## src/rtl/doom_pkg.sv

```systemverilog
// rtl/doom_pkg.sv - shared doom_fpga command-interface definitions
//
// Purpose: issuer FSM state encoding, default slave register addresses and
// the CMD_* command codes understood by the doom_fpga slave port.
// Ports: none (package).
package doom_pkg;

  typedef logic [2:0] state_t;

  localparam state_t ST_IDLE      = 3'd0;
  localparam state_t ST_WR_BASE   = 3'd1;
  localparam state_t ST_WR_CMD    = 3'd2;
  localparam state_t ST_RD_STATUS = 3'd3;
  localparam state_t ST_RESP      = 3'd4;

  localparam logic [7:0] ADDR_CMD_DEFAULT  = 8'd0;
  localparam logic [7:0] ADDR_BASE_DEFAULT = 8'd1;

  localparam logic [31:0] CMD_V_Init         = 32'h0000_0001;
  localparam logic [31:0] CMD_V_StartFrame   = 32'h0000_0002;
  localparam logic [31:0] CMD_V_FinishUpdate = 32'h0000_0003;
  localparam logic [31:0] CMD_I_GetEvent     = 32'h0000_0004;

  // True in the states that own an Avalon transfer.
  function automatic logic is_xfer(input state_t s);
    return (s == ST_WR_BASE) || (s == ST_WR_CMD) || (s == ST_RD_STATUS);
  endfunction

endpackage

```

## src/rtl/doom_cmd_issuer_if.sv

```systemverilog
// rtl/doom_cmd_issuer_if.sv - command, response and Avalon-MM signal bundle
//
// Purpose: groups the issuer's request/response handshakes and its Avalon
// master bus. modport master = issuer side, modport slave = environment side
// (requester, response consumer and the doom_fpga slave).
// Ports: cmd_valid/cmd_ready/cmd_code/cmd_base/cmd_base_en request,
//        rsp_valid/rsp_ready/rsp_status/rsp_cycles/rsp_timeout response,
//        m_address/m_read/m_write/m_writedata/m_readdata/m_waitrequest bus.
interface doom_cmd_issuer_if;

  logic        cmd_valid;
  logic        cmd_ready;
  logic [31:0] cmd_code;
  logic [31:0] cmd_base;
  logic        cmd_base_en;

  logic        rsp_valid;
  logic        rsp_ready;
  logic [31:0] rsp_status;
  logic [31:0] rsp_cycles;
  logic        rsp_timeout;

  logic [7:0]  m_address;
  logic        m_read;
  logic        m_write;
  logic [31:0] m_writedata;
  logic [31:0] m_readdata;
  logic        m_waitrequest;

  modport master (
    input  cmd_valid, cmd_code, cmd_base, cmd_base_en, rsp_ready,
           m_readdata, m_waitrequest,
    output cmd_ready, rsp_valid, rsp_status, rsp_cycles, rsp_timeout,
           m_address, m_read, m_write, m_writedata
  );

  modport slave (
    output cmd_valid, cmd_code, cmd_base, cmd_base_en, rsp_ready,
           m_readdata, m_waitrequest,
    input  cmd_ready, rsp_valid, rsp_status, rsp_cycles, rsp_timeout,
           m_address, m_read, m_write, m_writedata
  );

endinterface

```

## src/rtl/doom_sat_counter.sv

```systemverilog
// rtl/doom_sat_counter.sv - saturating up-counter with clear and enable
//
// Purpose: counts enabled cycles and sticks at all-ones.
// Ports: clk, rst_n (async active-low), clr, en, count[WIDTH-1:0].
module doom_sat_counter #(
  parameter int WIDTH = 32
) (
  input  logic             clk,
  input  logic             rst_n,
  input  logic             clr,
  input  logic             en,
  output logic [WIDTH-1:0] count
);

  always_ff @(posedge clk or negedge rst_n) begin
    if (!rst_n) begin
      count <= '0;
    end else if (clr) begin
      // Clear together with enable restarts the count including this cycle.
      count <= en ? WIDTH'(1) : '0;
    end else if (en && (count != '1)) begin
      count <= count + WIDTH'(1);
    end
  end

endmodule

```

## src/rtl/doom_cmd_issuer.sv

```systemverilog
// rtl/doom_cmd_issuer.sv - Avalon-MM master that issues one doom_fpga command
//
// Purpose: accepts a request, optionally writes the shared-memory base,
// writes the command code, reads back status and returns status, elapsed
// cycles and a timeout flag.
// Ports: clk, reset_n (async active-low), bus (doom_cmd_issuer_if.master).
module doom_cmd_issuer
  import doom_pkg::*;
#(
  parameter int         TIMEOUT_CYCLES = 1_000_000,
  parameter logic [7:0] ADDR_CMD       = ADDR_CMD_DEFAULT,
  parameter logic [7:0] ADDR_BASE      = ADDR_BASE_DEFAULT
) (
  input logic               clk,
  input logic               reset_n,
  doom_cmd_issuer_if.master bus
);

  localparam int                WAIT_W    = $clog2(TIMEOUT_CYCLES + 1);
  localparam logic [WAIT_W-1:0] WAIT_LAST = WAIT_W'(TIMEOUT_CYCLES - 1);

  state_t            state;
  logic [31:0]       code_q;
  logic [WAIT_W-1:0] wait_cnt;
  logic              xfer;
  logic              accept;
  logic              done;
  logic              timeout_hit;

  assign xfer        = is_xfer(state);
  assign accept      = (state == ST_IDLE) && bus.cmd_valid && bus.cmd_ready;
  assign done        = xfer && !bus.m_waitrequest;
  // This cycle would be stall number TIMEOUT_CYCLES: abort instead of waiting.
  assign timeout_hit = xfer && bus.m_waitrequest && (wait_cnt == WAIT_LAST);

  // The accept cycle counts as 1, then every transfer cycle adds one.
  doom_sat_counter #(.WIDTH(32)) u_cycle_cnt (
    .clk   (clk),
    .rst_n (reset_n),
    .clr   (accept),
    .en    (accept | xfer),
    .count (bus.rsp_cycles)
  );

  // Stall counter restarts for every transfer.
  doom_sat_counter #(.WIDTH(WAIT_W)) u_wait_cnt (
    .clk   (clk),
    .rst_n (reset_n),
    .clr   (accept | done | timeout_hit),
    .en    (xfer & bus.m_waitrequest & ~timeout_hit),
    .count (wait_cnt)
  );

  always_ff @(posedge clk or negedge reset_n) begin
    if (!reset_n) begin
      state           <= ST_IDLE;
      code_q          <= '0;
      bus.cmd_ready   <= 1'b0;
      bus.m_read      <= 1'b0;
      bus.m_write     <= 1'b0;
      bus.m_address   <= '0;
      bus.m_writedata <= '0;
      bus.rsp_valid   <= 1'b0;
      bus.rsp_status  <= '0;
      bus.rsp_timeout <= 1'b0;
    end else if (timeout_hit) begin
      // Debug escape: drops the request while the slave still stalls.
      bus.m_read      <= 1'b0;
      bus.m_write     <= 1'b0;
      bus.rsp_timeout <= 1'b1;
      bus.rsp_valid   <= 1'b1;
      state           <= ST_RESP;
    end else begin
      case (state)
        ST_IDLE: begin
          bus.cmd_ready <= 1'b1;
          if (accept) begin
            bus.cmd_ready   <= 1'b0;
            code_q          <= bus.cmd_code;
            bus.rsp_status  <= '0;
            bus.rsp_timeout <= 1'b0;
            bus.m_write     <= 1'b1;
            if (bus.cmd_base_en) begin
              bus.m_address   <= ADDR_BASE;
              bus.m_writedata <= bus.cmd_base;
              state           <= ST_WR_BASE;
            end else begin
              bus.m_address   <= ADDR_CMD;
              bus.m_writedata <= bus.cmd_code;
              state           <= ST_WR_CMD;
            end
          end
        end
        ST_WR_BASE: begin
          if (!bus.m_waitrequest) begin
            bus.m_address   <= ADDR_CMD;
            bus.m_writedata <= code_q;
            state           <= ST_WR_CMD;
          end
        end
        ST_WR_CMD: begin
          if (!bus.m_waitrequest) begin
            bus.m_write <= 1'b0;
            bus.m_read  <= 1'b1;
            state       <= ST_RD_STATUS;
          end
        end
        ST_RD_STATUS: begin
          if (!bus.m_waitrequest) begin
            bus.rsp_status <= bus.m_readdata;
            bus.m_read     <= 1'b0;
            bus.rsp_valid  <= 1'b1;
            state          <= ST_RESP;
          end
        end
        ST_RESP: begin
          if (bus.rsp_ready) begin
            bus.rsp_valid <= 1'b0;
            bus.cmd_ready <= 1'b1;
            state         <= ST_IDLE;
          end
        end
        default: state <= ST_IDLE;
      endcase
    end
  end

endmodule

```

## src/flat_wrapper.sv

```systemverilog
// flat-port wrapper written by rule: the top's interface ports become plain ports
module doom_cmd_issuer_flat import doom_pkg::*;
#(
  parameter int         TIMEOUT_CYCLES = 1_000_000,
  parameter logic [7:0] ADDR_CMD       = ADDR_CMD_DEFAULT,
  parameter logic [7:0] ADDR_BASE      = ADDR_BASE_DEFAULT
)
  (clk, reset_n, bus_cmd_valid, bus_cmd_code, bus_cmd_base, bus_cmd_base_en, bus_rsp_ready, bus_m_readdata, bus_m_waitrequest, bus_cmd_ready, bus_rsp_valid, bus_rsp_status, bus_rsp_cycles, bus_rsp_timeout, bus_m_address, bus_m_read, bus_m_write, bus_m_writedata);
  doom_cmd_issuer_if bus_i ();
  input logic clk;
  input logic reset_n;
  input wire logic [$bits(bus_i.cmd_valid)-1:0] bus_cmd_valid;
  input wire logic [$bits(bus_i.cmd_code)-1:0] bus_cmd_code;
  input wire logic [$bits(bus_i.cmd_base)-1:0] bus_cmd_base;
  input wire logic [$bits(bus_i.cmd_base_en)-1:0] bus_cmd_base_en;
  input wire logic [$bits(bus_i.rsp_ready)-1:0] bus_rsp_ready;
  input wire logic [$bits(bus_i.m_readdata)-1:0] bus_m_readdata;
  input wire logic [$bits(bus_i.m_waitrequest)-1:0] bus_m_waitrequest;
  output wire logic [$bits(bus_i.cmd_ready)-1:0] bus_cmd_ready;
  output wire logic [$bits(bus_i.rsp_valid)-1:0] bus_rsp_valid;
  output wire logic [$bits(bus_i.rsp_status)-1:0] bus_rsp_status;
  output wire logic [$bits(bus_i.rsp_cycles)-1:0] bus_rsp_cycles;
  output wire logic [$bits(bus_i.rsp_timeout)-1:0] bus_rsp_timeout;
  output wire logic [$bits(bus_i.m_address)-1:0] bus_m_address;
  output wire logic [$bits(bus_i.m_read)-1:0] bus_m_read;
  output wire logic [$bits(bus_i.m_write)-1:0] bus_m_write;
  output wire logic [$bits(bus_i.m_writedata)-1:0] bus_m_writedata;
  assign bus_i.cmd_valid = bus_cmd_valid;
  assign bus_i.cmd_code = bus_cmd_code;
  assign bus_i.cmd_base = bus_cmd_base;
  assign bus_i.cmd_base_en = bus_cmd_base_en;
  assign bus_i.rsp_ready = bus_rsp_ready;
  assign bus_i.m_readdata = bus_m_readdata;
  assign bus_i.m_waitrequest = bus_m_waitrequest;
  assign bus_cmd_ready = bus_i.cmd_ready;
  assign bus_rsp_valid = bus_i.rsp_valid;
  assign bus_rsp_status = bus_i.rsp_status;
  assign bus_rsp_cycles = bus_i.rsp_cycles;
  assign bus_rsp_timeout = bus_i.rsp_timeout;
  assign bus_m_address = bus_i.m_address;
  assign bus_m_read = bus_i.m_read;
  assign bus_m_write = bus_i.m_write;
  assign bus_m_writedata = bus_i.m_writedata;
  doom_cmd_issuer #(.TIMEOUT_CYCLES(TIMEOUT_CYCLES), .ADDR_CMD(ADDR_CMD), .ADDR_BASE(ADDR_BASE)) u_core (.clk(clk), .reset_n(reset_n), .bus(bus_i));
endmodule
```

## config.mk

```make
export PLATFORM = asap7
export DESIGN_NAME = doom_cmd_issuer_flat
export DESIGN_NICKNAME = d
export VERILOG_FILES = /design/src/rtl/doom_pkg.sv /design/src/rtl/doom_cmd_issuer_if.sv /design/src/rtl/doom_sat_counter.sv /design/src/rtl/doom_cmd_issuer.sv /design/src/flat_wrapper.sv
export SDC_FILE = /design/constraint.sdc
export NUM_CORES = 1
export LEC_CHECK = 0
export ABC_CLOCK_PERIOD_IN_PS = 290
export BUFFER_PORTS_ARGS = -buffer_cell BUFx2_ASAP7_75t_R
export CELL_PAD_IN_SITES_DETAIL_PLACEMENT = 2
export CELL_PAD_IN_SITES_GLOBAL_PLACEMENT = 2
export CORE_MARGIN = 1
export CORE_UTILIZATION = 36
export CORNER = BC
export CTS_CLUSTER_SIZE = 28
export DETAILED_ROUTE_END_ITERATION = 10
export PLACE_DENSITY_LB_ADDON = 0.1
export SLEW_MARGIN = 25
export SYNTH_ARGS = -nofsm -noshare
export SYNTH_HDL_FRONTEND = slang
export SYNTH_SLANG_ARGS = --single-unit
```

## constraint.sdc

```tcl
# times in ps, capacitances in fF
create_clock -name clk -period 290 [get_ports clk]
set_input_delay 58 -clock clk [delete_from_list [all_inputs] [get_ports clk]]
set_output_delay 58 -clock clk [all_outputs]
set_load 1 [all_outputs]
```

# Word level (Yosys, flattened, before mapping)
# Cells that the tools add are included.
dict set report word_totals {
  register_bits 164
  wordCells 107
  out_inout_bits 109
  input_bits 102
}
dict set report classes {
  n_mux 41
  reduce_logical 30
  add_sub_neg 2
  bitwise 6
  eq_ne 16
}
# op n
set ops {}
lappend ops {{32-bit two-way mux} 7}
lappend ops {{32-bit one-hot mux with 2 select lines} 2}
lappend ops {{20-bit two-way mux} 2}
lappend ops {{32-bit by 1-bit adder with 32-bit output (second input constant)} 1}
lappend ops {{32-bit != test (second input constant)} 1}
lappend ops {{20-bit by 1-bit adder with 20-bit output (second input constant)} 1}
lappend ops {{20-bit == test (second input constant)} 1}
lappend ops {{20-bit != test (second input constant)} 1}
lappend ops {{3-bit two-way mux} 6}
lappend ops {{8-bit two-way mux} 2}
lappend ops {{8-bit one-hot mux with 2 select lines} 1}
lappend ops {{1-bit two-way mux} 15}
lappend ops {{3-bit one-hot mux with 5 select lines} 1}
lappend ops {{3-bit AND reduction} 5}
lappend ops {{2-bit nonzero test} 7}
lappend ops {{3-bit by 2-bit != test with 1-bit output (second input constant)} 4}
lappend ops {{3-bit nonzero test} 3}
lappend ops {{1-bit one-hot mux with 2 select lines} 4}
lappend ops {{4-bit AND reduction} 2}
lappend ops {{1-bit logical AND} 7}
lappend ops {{3-bit by 2-bit == test with 1-bit output (second input constant)} 2}
lappend ops {{2-bit != test (second input constant)} 3}
lappend ops {{5-bit AND reduction} 1}
lappend ops {{3-bit by 1-bit == test with 1-bit output (second input constant)} 1}
lappend ops {{11 further kinds} 15}

# Logic depth before layout (Yosys ltp)
# Gate-level depths: netlist (run 1).
dict set report depth {
  word_depth 10
  depth_mapped 10
  ltp_nobuf 6
}

# By module
# A second synthesis (run 1) with hierarchy kept.
dict set report hier_totals {
  hier_cells 960
  hier_area_um2 131.716
}
# mod area_per_inst_um2 instances seq_area_each_um2 cells_per_inst
set by_module_without_submodules {}
lappend by_module_without_submodules {doom_cmd_issuer 84.783 1 39.803 621}
lappend by_module_without_submodules {{doom_sat_counter (u_core.u_cycle_cnt)} 30.443 1 12.131 222}
lappend by_module_without_submodules {{doom_sat_counter (u_core.u_wait_cnt)} 16.490 1 7.582 117}

# Worst setup path before layout (run 1)
# No wires, ideal clock.
dict set report synth_timing {
  path_type {reg-to-reg}
  startpoint {register u_core.u_cycle_cnt.count[4]}
  endpoint {register u_core.u_cycle_cnt.count[30]}
  t_required_ps 275.4
  slack_ps 36.3
  period_less_slack_ps 253.7
  n_path_buf 1
  arrival_ps 239.2
  stages_incl_launch_ff 8
  setup_time_ps 14.6
  cell_sequence {DFFASRHQNx1 OR5x1 OR4x1 BUFx6f OR5x1 OR3x2 XNOR2x1 AND2x4}
}
dict set report synth_between {
  elab_chain_cells 3
  elab_cells_between_ends 6
  classes_between {add/sub (1); eq/ne (1); mux (2); reduce/logical (2)}
}
# element line
set synth_rtl {}
lappend synth_rtl {{from (decl)} doom_sat_counter.sv:12} ;# output logic [WIDTH-1:0] count
lappend synth_rtl {{from (signal assigned)} doom_sat_counter.sv:20} ;# count <= en ? WIDTH'(1) : '0;
lappend synth_rtl {{from (signal assigned)} doom_sat_counter.sv:22} ;# count <= count + WIDTH'(1);
lappend synth_rtl {{32-bit by 1-bit adder with 32-bit output or 32-bit != test (tied branches)} {doom_sat_counter.sv:22, doom_sat_counter.sv:21}}
lappend synth_rtl {{32-bit two-way mux or 1-bit logical AND (tied branches)} doom_sat_counter.sv:21} ;# end else if (en && (count != '1)) begin
lappend synth_rtl {{32-bit two-way mux or 2-bit nonzero test (tied branches)} --}
# Several ways; a longest one is shown, not always the timed one. The select of a mux whose other input is x is not followed.
# A chain may end at the register's enable or synchronous reset.

# Final worst setup path (run 1)
dict set report layout_timing {
  startpoint {register u_core.u_cycle_cnt.count[4]}
  endpoint {register u_core.u_cycle_cnt.count[23]}
}
# Same word-level chain as after synthesis.

==> metrics.md, run 1 <==
| Metric | Value |
|---|---|
| XOR/XNOR share of the synthesized area | 1.10% |
| ANT nets after route | 0 |
| Vias/cell | 6.70 |
| Largest net degree at the start of global routing | 40 |
| RSZ-0062 raised after global routing | false |
| CP endpoint kind | register |
| Post-synth top area cell | DFFASRHQNx1 |
| WL final | 2990 um |
| Rows | 66 |
| Avg Cell Area, Syn | 0.143 um2 |
| Most frequent cells in the layout | 207 x BUFx2, 157 x DFFASRHQNx1, 157 x TIEHIx1 |
| Synth area leaders | DFFASRHQNx1 50%, AO21x1 8.0%, INVx1 4.7% |
| Max Freq | 3680 MHz |
| Area post-placement | 143 um2 |
| DRC | 0 |
| Root Driver | BUFx4 |
| M2 WL | 1190 um |
| Worst setup margin | 18.0 ps |
| Post-CTS Resized | 0 |
| Share of cells above drive strength 1 | 32.8% |
| Wirelength per Cell | 2.24 um |
| Outcome | complete, no violations |
| Tmin final | 272 ps |
| Post-Syn Instances | 826 |
| Synth-to-Final Area Change | 25.5% |
| Max cap viols | 0 |
| Skew-Pair Late Insertion Delay | 65 ps |
| Detail Route M3 WL | 1430 um |
| CTS buffer count | 17 |
| DP HPWL | 2190 um |
| Final Util | 46.1% |
| Post-synth cell types | 37 |
| Post-synthesis simple-gate area fraction | 19.6% |
| GR Overflow Total | 0 |
| Tcrit/Tclk final | 93.8% |
| Ys Warns | 1 |
| Placed insts | 1302 |
| WL M4 | 207 um |
| Die extent in x | 20.1 um |
| Die Y | 20.1 um |
| Clock skew | 5.93 ps |
| Total power | 3.49 mW |
| Hold WC Path Type | input pin to register |
| CTS Sinks | 157 |
| Ports | 211 |
| Setup TNS | 0 ps |
| Detailed-route via count | 8948 |
| Final count of hold timing violations | 0 |
| Peak VDD IR | 5.75 mV |
| Compound-Gate Fraction of Synth Area | 20.5% |
| Adder-cell share of the synthesized area | 0% |
| NumNets Final | 1292 |
| Synthesized cell area | 118 um2 |
| Antenna cells | 0 |
| Critical Path RT | 335 ps |
| Die area | 404 um2 |
| Final GP Congestion | 0.557 |
| Largest family of logic cells by synthesized area | compound AO/OA/AOI/OAI gates |
| Final instance area | 148 um2 |
| Slew Limit Fails | 0 |
| Startpoint types | register |
| Area share of the largest cell type after synthesis | 50.4% |
| Pwr dens | 23600 mW/mm2 |
| Final setup viols | 0 |
| Fillers | 2130 |
| Most common cell after layout, fill and taps aside | BUFx2 |
| Starting Density | 36.7% |
| Flops & latches, synth | 157 |
| Max Fanout on Critical Path | 11 |
| Htree depth | 4 |
| CP arrival | 317 ps |
| First-pass GRT wire length | 4620 um |
| Clk buf depth | 2 |
| Number of global-route vias before repair | 8649 |
| TritonRoute pass-1 iters | 3 |
| Overall Global Routing Usage | 8.91% |
| Core footprint | 321 um2 |
| TritonCTS clock tree | built |
| Initial DRC count | 226 |
| Clk pin slew, worst setup/hold paths | 16 ps |
| Fin cells | 1335 |
| Worst Max-Slew Pin Slew | 113 ps |
| Leak pwr | 70.6 nW |
| DP Worst Slack | 25.8 ps |
| Seq/Total Area, Yosys | 50.4% |
| Hold WS | 5.21 ps |
| Port Buffer Count | 203 |
| Crit path kind | register to register |
| Max-slew headroom | 64.6% |
## power by group
part           switching [mW]  internal (mW)  total (mW)
clock                   0.329          0.413       0.742
sequential              0.160           1.11        1.27
combinational           0.757          0.725        1.48
## sequential cells by signal (all words and copies together) (netlist names)
signal                    count
u_core.u_cycle_cnt.count     32
u_core.state                  3
u_core.u_wait_cnt.count      20
u_core.code_q                32
u_core.bus.cmd_ready          1
u_core.bus.rsp_valid          1
u_core.bus.m_write            1
u_core.bus.rsp_timeout        1
u_core.bus.m_address          1
u_core.bus.rsp_status        32
u_core.bus.m_read             1
u_core.bus.m_writedata       32
## critical path, stage by stage (launching register included)
cell	delay (ps)
DFFASRHQNx1	52
OR5x1	45
OR4x1	52
OR4x1	42
OR3x1	28
OR2x2	20
AOI221x1	11
## path summary, 6_finish.rpt
check	endpoint	cells past startpoint	slack, ps	from
setup / recovery	u_core.u_cycle_cnt.count[23]$_DFFE_PN0P_	6	18	u_core.u_cycle_cnt.count[4]$_DFFE_PN0P_
hold / removal	u_core.bus.rsp_status[11]$_DFFE_PN0P_	2	5	bus_m_readdata[11]
setup reg to reg	u_core.u_cycle_cnt.count[23]$_DFFE_PN0P_	6	18	u_core.u_cycle_cnt.count[4]$_DFFE_PN0P_
hold reg to reg	u_core.u_wait_cnt.count[19]$_DFFE_PN0P_	1	40	u_core.u_wait_cnt.count[19]$_DFFE_PN0P_
max in group asynchronous	u_core.bus.m_writedata[16]$_DFFE_PN0P_	3	190	reset_n
min in group asynchronous	u_core.u_cycle_cnt.count[28]$_DFFE_PN0P_	2	9	reset_n
## cells by family (layout without fill, tap and decap cells)
| logic type | count (synthesis) | after routing |
|---|---|---|
| simple gates | 249 | 249 |
| compound gates | 227 | 227 |
| buf+inv | 183 | 398 |
| flops | 157 | 157 |
| xor+xnor | 8 | 8 |
| other cells | 2 | 164 |
## layer usage
layer | track usage, % | up-vias | share of wire (%)
M1 | - | 3339 | -
M2 | 20.3 | 5027 | 40
M3 | 17.6 | 426 | 48
M4 | 2.50 | 156 | 6.9
M5 | 3.32 | 0 | 5.5
M6 | 0 | 0 | 0
M7 | 0 | - | 0
## synthesized netlist by cell type
cell,count
AND2x4,1
XOR2x2,1
OA211x2,44
AOI21x1,5
XNOR2x1,1
BUFx3,4
NOR2x1,44
OA21x2,13
AO32x1,2
AO21x1,108
OR3x2,1
TIEHIx1,1
OR3x1,25
AND5x1,3
TIELOx1,1
NAND3x1,2
BUFx6f,1
BUFx4f,2
OAI21x1,11
OR4x1,20
DFFASRHQNx1,157
OR2x2,10
AO22x1,32
AND4x1,4
AOI211x1,7
AOI221x1,1
OA22x2,1
AO221x1,1
NOR3x1,4
INVx1,127
NAND2x1,52
XNOR2x2,6
AND3x1,26
BUFx2,49
OAI22x1,2
AND2x2,45
OR5x1,12
## final cells by class
type | count | area, um2 | share of cell area, %
well taps | 132 | 3.85 | 2.60
clock buffers | 24 | 4.24 | 2.86
multi-input cells | 484 | 48.8 | 32.9
repair buffers | 239 | 18.4 | 12.4
tie cells | 164 | 7.17 | 4.84
inverters | 127 | 5.55 | 3.75
flip-flops and latches | 157 | 59.5 | 40.2
clock inverters | 8 | 0.685 | 0.463
## timing repair
item | 4_1_cts | 5_1_grt
setup buffers | 0 | 0
hold endpoints to repair | 0 | 4
endpoints found under the setup margin | 0 | 0
hold buffers | 0 | 1
(Power assumes the default switching activity.)
==> run 2, diff against run 1 <==
--- a/config.mk
+++ b/config.mk
@@ -7,7 +7,7 @@
 export LEC_CHECK = 0
 export ABC_CLOCK_PERIOD_IN_PS = 290
 export BUFFER_PORTS_ARGS = -buffer_cell BUFx2_ASAP7_75t_R
-export CELL_PAD_IN_SITES_DETAIL_PLACEMENT = 2
+export CELL_PAD_IN_SITES_DETAIL_PLACEMENT = 1
 export CELL_PAD_IN_SITES_GLOBAL_PLACEMENT = 2
 export CORE_MARGIN = 1
 export CORE_UTILIZATION = 36
==> run 2 against run 1 <==
  * Flip-flop and latch count did not move
  * First-iteration DRC count fell by 19%
  * Count of clock-buffer cells in the layout rose by 2
  * Critical path depth did not move
  * Via count fell by 0.21%
  * Clock power rose by 9.7%
  * Global-route usage fell by 0.21 points
  * Sequential share of layout area fell by 0.20 points
  * Power rose by 1.9%
  * Final cell count did not move
  * Register-to-register slack improved by 2 ps
  * Die area did not move
  * Critical path type unchanged
  * Largest cell class unchanged
==> metrics.md, run 2 (same netlist as run 1, synthesis figures left out) <==
| Metric | Value |
|---|---|
| CP endpoint kind | register (unchanged) |
| Number of global-route vias before repair | 8432 (was 8649) |
| DP HPWL | 2080 um (was 2190 um) |
| Die Y | 20.1 um (unchanged) |
| Startpoint types | register (unchanged) |
| TritonRoute pass-1 iters | 4 (was 3) |
| WL M4 | 182 um (was 207 um) |
| Setup TNS | 0 ps (unchanged) |
| Htree depth | 4 (unchanged) |
| Final GP Congestion | 0.557 (unchanged) |
| Initial DRC count | 182 (was 226) |
| Most common cell after layout, fill and taps aside | BUFx2 (unchanged) |
| Final setup viols | 0 (unchanged) |
| Ports | 211 (unchanged) |
| Most frequent cells in the layout | 206 x BUFx2, 157 x DFFASRHQNx1, 157 x TIEHIx1 (was 207 x BUFx2, 157 x DFFASRHQNx1, 157 x TIEHIx1) |
| Critical Path RT | 336 ps (was 335 ps) |
| Final Util | 46.3% (was 46.1%) |
| Switch share | 34.2% (was 35.7%) |
| WL final | 2900 um (was 2990 um) |
| Hold WC Path Type | input pin to register (unchanged) |
| CTS buffer count | 17 (unchanged) |
| Final count of hold timing violations | 0 (unchanged) |
| TritonCTS clock tree | built (unchanged) |
| First-pass GRT wire length | 4470 um (was 4620 um) |
| Area of the multi-input gates | 48.8 um2 (unchanged) |
| Internal | 2.34 mW (was 2.24 mW) |
| Clock skew | 3.71 ps (was 5.93 ps) |
| Slew Limit Fails | 0 (unchanged) |
| M2 WL | 1200 um (was 1190 um) |
| Postcts setup bufs | 0 (unchanged) |
| Rows | 66 (unchanged) |
| Antenna cells | 0 (unchanged) |
| Tcrit/Tclk final | 93.0% (was 93.8%) |
| Die extent in x | 20.1 um (unchanged) |
| Vias/cell | 6.69 (was 6.70) |
| ANT nets after route | 0 (unchanged) |
| Sw power | 1.22 mW (was 1.25 mW) |
| NumNets Final | 1295 (was 1292) |
| Detailed-route via count | 8929 (was 8948) |
| Largest net degree at the start of global routing | 40 (unchanged) |
| Sequential power share | 35.6% (was 36.3%) |
| Part of the power in combinational logic | 41.5% (was 42.5%) |
| CTS Sinks | 157 (unchanged) |
| Fillers | 2174 (was 2130) |
| Share of cells above drive strength 1 | 32.8% (unchanged) |
| Peak VDD IR | 6.90 mV (was 5.75 mV) |
| Outcome | complete, no violations (unchanged) |
| RSZ-0062 raised after global routing | false (unchanged) |
| Core footprint | 321 um2 (unchanged) |
| Max Freq | 3710 MHz (was 3680 MHz) |
| DRC | 0 (unchanged) |
| Wirelength per Cell | 2.17 um (was 2.24 um) |
| Worst Max-Slew Pin Slew | 103 ps (was 113 ps) |
| Overall Global Routing Usage | 8.69% (was 8.91%) |
| CP arrival | 315 ps (was 317 ps) |
| Max Fanout on Critical Path | 11 (unchanged) |
| Tmin final | 270 ps (was 272 ps) |
| Crit path kind | register to register (unchanged) |
| Synth-to-Final Area Change | 26.1% (was 25.5%) |
| Root Driver | BUFx4 (unchanged) |
| Max-slew headroom | 67.9% (was 64.6%) |
| Post-CTS Resized | 0 (unchanged) |
| Port Buffer Count | 203 (unchanged) |
| Clock group share of total power | 22.9% (was 21.2%) |
| Pwr dens | 23900 mW/mm2 (was 23600 mW/mm2) |
| Skew-Pair Late Insertion Delay | 63 ps (was 65 ps) |
| Starting Density | 36.7% (unchanged) |
| Detail Route M3 WL | 1320 um (was 1430 um) |
| Leak pwr | 71.4 nW (was 70.6 nW) |
| Sequential cell area | 59.5 um2 (unchanged) |
| Die area | 404 um2 (unchanged) |
| Max cap viols | 0 (unchanged) |
| Clk buf depth | 2 (unchanged) |
| Clk pin slew, worst setup/hold paths | 13 ps (was 16 ps) |
| GR Overflow Total | 0 (unchanged) |
==> run 2: changes by cell type in the layout (fill, tap and decap cells not counted) <==
cell / delta
INVx4: -5
INVx5: -1
BUFx8: +2
BUFx2: -1
BUFx12: +4
INVx3: +1
==> run 2: stage by stage <==
stage / worst slack, ps / cell area, um2 / hold WS [ps] / power [mW] / cells
3_3_place_gp: 28.7 / 143 / 38.6 / 2.76 / 1302
5_1_grt: 14.0 / 149 / 0.629 / 3.70 / 1335
3_5_place_dp: 25.9 / 143 / 37.8 / 2.77 / 1302
2_1_floorplan: 36.3 / 125 / 36.6 / 2.36 / 988
4_1_cts: 21.6 / 149 / 1.93 / 3.59 / 1331
6_report: 20.3 / 149 / 5.64 / 3.56 / 1335
==> run 2: layout make-up <==
class	instances	share of cell area (%)
flip-flops and latches	157	40.0
inverters	127	3.73
tie cells	164	4.82
clock buffers	26	3.52
multi-input cells	484	32.8
repair buffers	242	12.5
clock inverters	3	0.147
well taps	132	2.58
==> run 2: timing repair <==
item                       in CTS  in global routing
hold buffers                    0                  4
setup endpoints to repair       0                  0
hold endpoints to repair        0                  5
==> run 2: worst max-delay path: stages (launching register included) <==
cell and delay, ps:
DFFASRHQNx1 51, OR5x1 45, OR4x1 52, OR4x1 42
OR3x1 29, OR2x2 21, AOI221x1 10
==> run 2: path summary, 6_finish.rpt <==
| path | from | endpoint | slack [ps] | depth (start not counted) |
|---|---|---|---|---|
| min in group asynchronous | reset_n | u_core.u_cycle_cnt.count[7]$_DFFE_PN0P_ | 14 | 2 |
| worst min-delay path | bus_m_readdata[24] | u_core.bus.rsp_status[24]$_DFFE_PN0P_ | 6 | 2 |
| worst max-delay path | u_core.u_cycle_cnt.count[4]$_DFFE_PN0P_ | u_core.u_cycle_cnt.count[23]$_DFFE_PN0P_ | 20 | 6 |
| max in group asynchronous | reset_n | u_core.bus.m_writedata[16]$_DFFE_PN0P_ | 192 | 3 |
| worst min register to register | u_core.u_wait_cnt.count[19]$_DFFE_PN0P_ | u_core.u_wait_cnt.count[19]$_DFFE_PN0P_ | 39 | 1 |
| worst max register to register | u_core.u_cycle_cnt.count[4]$_DFFE_PN0P_ | u_core.u_cycle_cnt.count[23]$_DFFE_PN0P_ | 20 | 6 |
==> run 2: power groups by stage <==
stage               Clock [mW]  Combinational [mW]  Sequential (mW)
CTS                      0.827                1.49             1.27
detailed placement           0                1.49             1.28
global route             0.853                1.57             1.28
finish                   0.814                1.48             1.27
global placement             0                1.48             1.28
floorplan                    0                1.09             1.27
==> run 2: routing by layer <==
layer  track usage (%)  part of all wire (%)  vias up
M3                16.3                    46      435
M6                   0                     0        0
M2                20.1                    41     4983
M1                   -                     -     3341
M7                   0                     0        -
M5                4.26                   6.8        4
M4                2.24                   6.3      166
==> run 3, diff against run 2 <==
--- a/config.mk
+++ b/config.mk
@@ -9,6 +9,7 @@
 export BUFFER_PORTS_ARGS = -buffer_cell BUFx2_ASAP7_75t_R
 export CELL_PAD_IN_SITES_DETAIL_PLACEMENT = 1
 export CELL_PAD_IN_SITES_GLOBAL_PLACEMENT = 2
+export CORE_ASPECT_RATIO = 0.5
 export CORE_MARGIN = 1
 export CORE_UTILIZATION = 36
 export CORNER = BC
==> run 3 against run 2 <==
  * Fmax down 1.7%
  * Clock power rose by 25%
  * Non-clock buffer count fell by 6
  * Clock skew grew 2.9 ps
  * Worst hold slack improved by 4.6 ps
  * Die area grew 1.1%
  * Global-route usage rose by 0.20 points
  * Critical endpoint is now u_core.u_cycle_cnt.count[26]$_DFFE_PN0P_
  * Largest cell class unchanged
==> metrics.md, run 3 (same netlist as run 1, synthesis figures left out) <==
| Metric | Value |
|---|---|
| Outcome | complete, no violations (unchanged) |
| Critical Path RT | 333 ps (was 336 ps) |
| Htree depth | 4 (unchanged) |
| Startpoint types | register (unchanged) |
| Detail Route M3 WL | 1470 um (was 1320 um) |
| Switch share | 33.7% (was 34.2%) |
| Most frequent cells in the layout | 204 x BUFx2, 157 x DFFASRHQNx1, 157 x TIEHIx1 (was 206 x BUFx2, 157 x DFFASRHQNx1, 157 x TIEHIx1) |
| Sequential power share | 33.7% (was 35.6%) |
| Worst setup margin | 15.7 ps (was 20.3 ps) |
| Overall Global Routing Usage | 8.89% (was 8.69%) |
| TritonRoute pass-1 iters | 4 (unchanged) |
| Final count of hold timing violations | 0 (unchanged) |
| DP Worst Slack | 24.1 ps (was 25.9 ps) |
| Max Fanout on Critical Path | 15 (was 11) |
| Postcts setup bufs | 0 (unchanged) |
| Top cell family by delay on the critical path | simple AND/OR/NAND/NOR gates (unchanged) |
| Sequential cell area | 59.5 um2 (unchanged) |
| Pwr dens | 25200 mW/mm2 (was 23900 mW/mm2) |
| Wirelength per Cell | 2.23 um (was 2.17 um) |
| Part of the power in combinational logic | 39.2% (was 41.5%) |
| Initial DRC count | 200 (was 182) |
| CTS Sinks | 157 (unchanged) |
| Slack of the worst reg-to-reg path | 16 ps (was 20 ps) |
| Placed insts | 1286 (was 1302) |
| Die Y | 14.8 um (was 20.1 um) |
| Hold WC Path Type | input pin to register (unchanged) |
| Clk pin slew, worst setup/hold paths | 10 ps (was 13 ps) |
| Cells along the critical path | OR5x1, OR4x1, NOR3x1, BUFx3, OR4x1, OR5x1, OA211x2 (was OR5x1, OR4x1, OR4x1, OR3x1, OR2x2, AOI221x1) |
| ANT nets after route | 0 (unchanged) |
| CTS hold repair buffers | 0 (unchanged) |
| Starting Density | 36.4% (was 36.7%) |
| Rows | 47 (was 66) |
| Die area | 409 um2 (was 404 um2) |
| CTS buffer count | 17 (unchanged) |
| Most common cell after layout, fill and taps aside | BUFx2 (unchanged) |
| RR Startpoint | u_core.u_cycle_cnt.count[4]$_DFFE_PN0P_ (unchanged) |
| Largest net degree at the start of global routing | 47 (was 40) |
| Die extent in x | 27.6 um (was 20.1 um) |
| Detailed-route via count | 9060 (was 8929) |
| Worst Max-Slew Pin Slew | 138 ps (was 103 ps) |
| Max cap viols | 0 (unchanged) |
| CP max stage delay | 52 ps (about the same) |
| Fin cells | 1316 (was 1335) |
| Fillers | 2179 (was 2174) |
| Tcrit/Tclk final | 94.6% (was 93.0%) |
| Internal | 2.49 mW (was 2.34 mW) |
| Sw power | 1.27 mW (was 1.22 mW) |
| M2 WL | 1110 um (was 1200 um) |
| Port Buffer Count | 203 (unchanged) |
| Tmin final | 274 ps (was 270 ps) |
| Area of the multi-input gates | 48.8 um2 (unchanged) |
| Setup TNS | 0 ps (unchanged) |
| First-pass GRT wire length | 4570 um (was 4470 um) |
| NumNets Final | 1289 (was 1295) |
| Leak pwr | 72.5 nW (was 71.4 nW) |
| Vias/cell | 6.88 (was 6.69) |
| Crit path buf inv count | 1 (was 0) |
| Antenna cells | 0 (unchanged) |
| WL final | 2940 um (was 2900 um) |
| TritonCTS clock tree | built (unchanged) |
| RSZ-0062 raised after global routing | false (unchanged) |
| Final GP Congestion | 0.552 (was 0.557) |
| Clk buf depth | 2 (unchanged) |
| Final setup viols | 0 (unchanged) |
| WL M4 | 171 um (was 182 um) |
| Skew-Pair Late Insertion Delay | 62 ps (was 63 ps) |
| Synth-to-Final Area Change | 26.5% (was 26.1%) |
| GR Overflow Total | 0 (unchanged) |
| Peak VDD IR | 7.03 mV (was 6.90 mV) |
| Crit-path slowest cell | OR4x1 (unchanged) |
| Ports | 211 (unchanged) |
| Clock group share of total power | 27.0% (was 22.9%) |
| Post-CTS Resized | 0 (unchanged) |
| Share of cells above drive strength 1 | 32.6% (was 32.8%) |
| Root Driver | BUFx8 (was BUFx4) |
| DP HPWL | 2120 um (was 2080 um) |
| Core footprint | 324 um2 (was 321 um2) |
| DRC | 0 (unchanged) |
| Max Freq | 3650 MHz (was 3710 MHz) |
| Number of global-route vias before repair | 8918 (was 8432) |
| Worst setup startpoint | u_core.u_cycle_cnt.count[4]$_DFFE_PN0P_ (unchanged) |
| Clock skew | 6.59 ps (was 3.71 ps) |
| Slew Limit Fails | 0 (unchanged) |
| Max-slew headroom | 56.9% (was 67.9%) |
| Crit path kind | register to register (unchanged) |
| CP endpoint kind | register (unchanged) |
| CP arrival | 317 ps (was 315 ps) |
| Hold Crit Start | bus_m_readdata[30] (was bus_m_readdata[24]) |
run 3: cell count changes in the layout (fill, tap and decap cells not counted), sizes merged:
cell,previous run,this run
INV,130,131
BUF,268,262
run 3: power by group through the flow:
stage	combinational [mW]	clock, mW	sequential [mW]
2_1_floorplan	1.09	0	1.27
3_3_place_gp	1.47	0	1.28
3_5_place_dp	1.48	0	1.29
4_1_cts	1.49	1.03	1.27
5_1_grt	1.56	1.06	1.29
6_report	1.47	1.02	1.27
run 3: final timing paths:
| path | to | cells past startpoint |
|---|---|---|
| setup / recovery | u_core.u_cycle_cnt.count[26]$_DFFE_PN0P_ | 7 |
| hold / removal | u_core.bus.rsp_status[30]$_DFFE_PN0P_ | 2 |
| setup reg to reg | u_core.u_cycle_cnt.count[26]$_DFFE_PN0P_ | 7 |
| hold reg to reg | u_core.u_wait_cnt.count[19]$_DFFE_PN0P_ | 1 |
| max in group asynchronous | u_core.u_wait_cnt.count[14]$_DFFE_PN0P_ | 2 |
| min in group asynchronous | u_core.code_q[8]$_DFFE_PN0P_ | 1 |
run 3: cell type report:
class | instances | share of cell area (%)
flip-flops and latches | 157 | 39.8
clock buffers | 26 | 4.55
multi-input cells | 484 | 32.7
well taps | 118 | 2.30
inverters | 127 | 3.72
clock inverters | 4 | 0.205
tie cells | 164 | 4.80
repair buffers | 236 | 11.9
run 3: worst reg2reg max path: stages (launching register included):
cell         delay [ps]
DFFASRHQNx1          50
OR5x1                46
OR4x1                52
NOR3x1               15
BUFx3                25
OR4x1                24
OR5x1                23
OA211x2              21
run 3: layer usage:
layer / part of all wire, % / GRT usage (%) / up-vias
M7: 0 / 0 / -
M6: 0 / 0 / 0
M5: 6.4 / 3.79 / 0
M4: 5.8 / 2.31 / 200
M3: 50 / 18.6 / 421
M2: 38 / 18.8 / 5109
M1: - / - / 3330
run 3: per-stage QoR:
stage	hold slack [ps]	util, %	instance area (um2)	power (mW)
floorplan	36.6	-	125	2.36
global placement	38.6	43.9	142	2.75
detailed placement	37.8	43.9	142	2.77
CTS	7.02	46.1	149	3.79
global route	7.01	46.1	149	3.90
finish	10.2	46.1	149	3.76
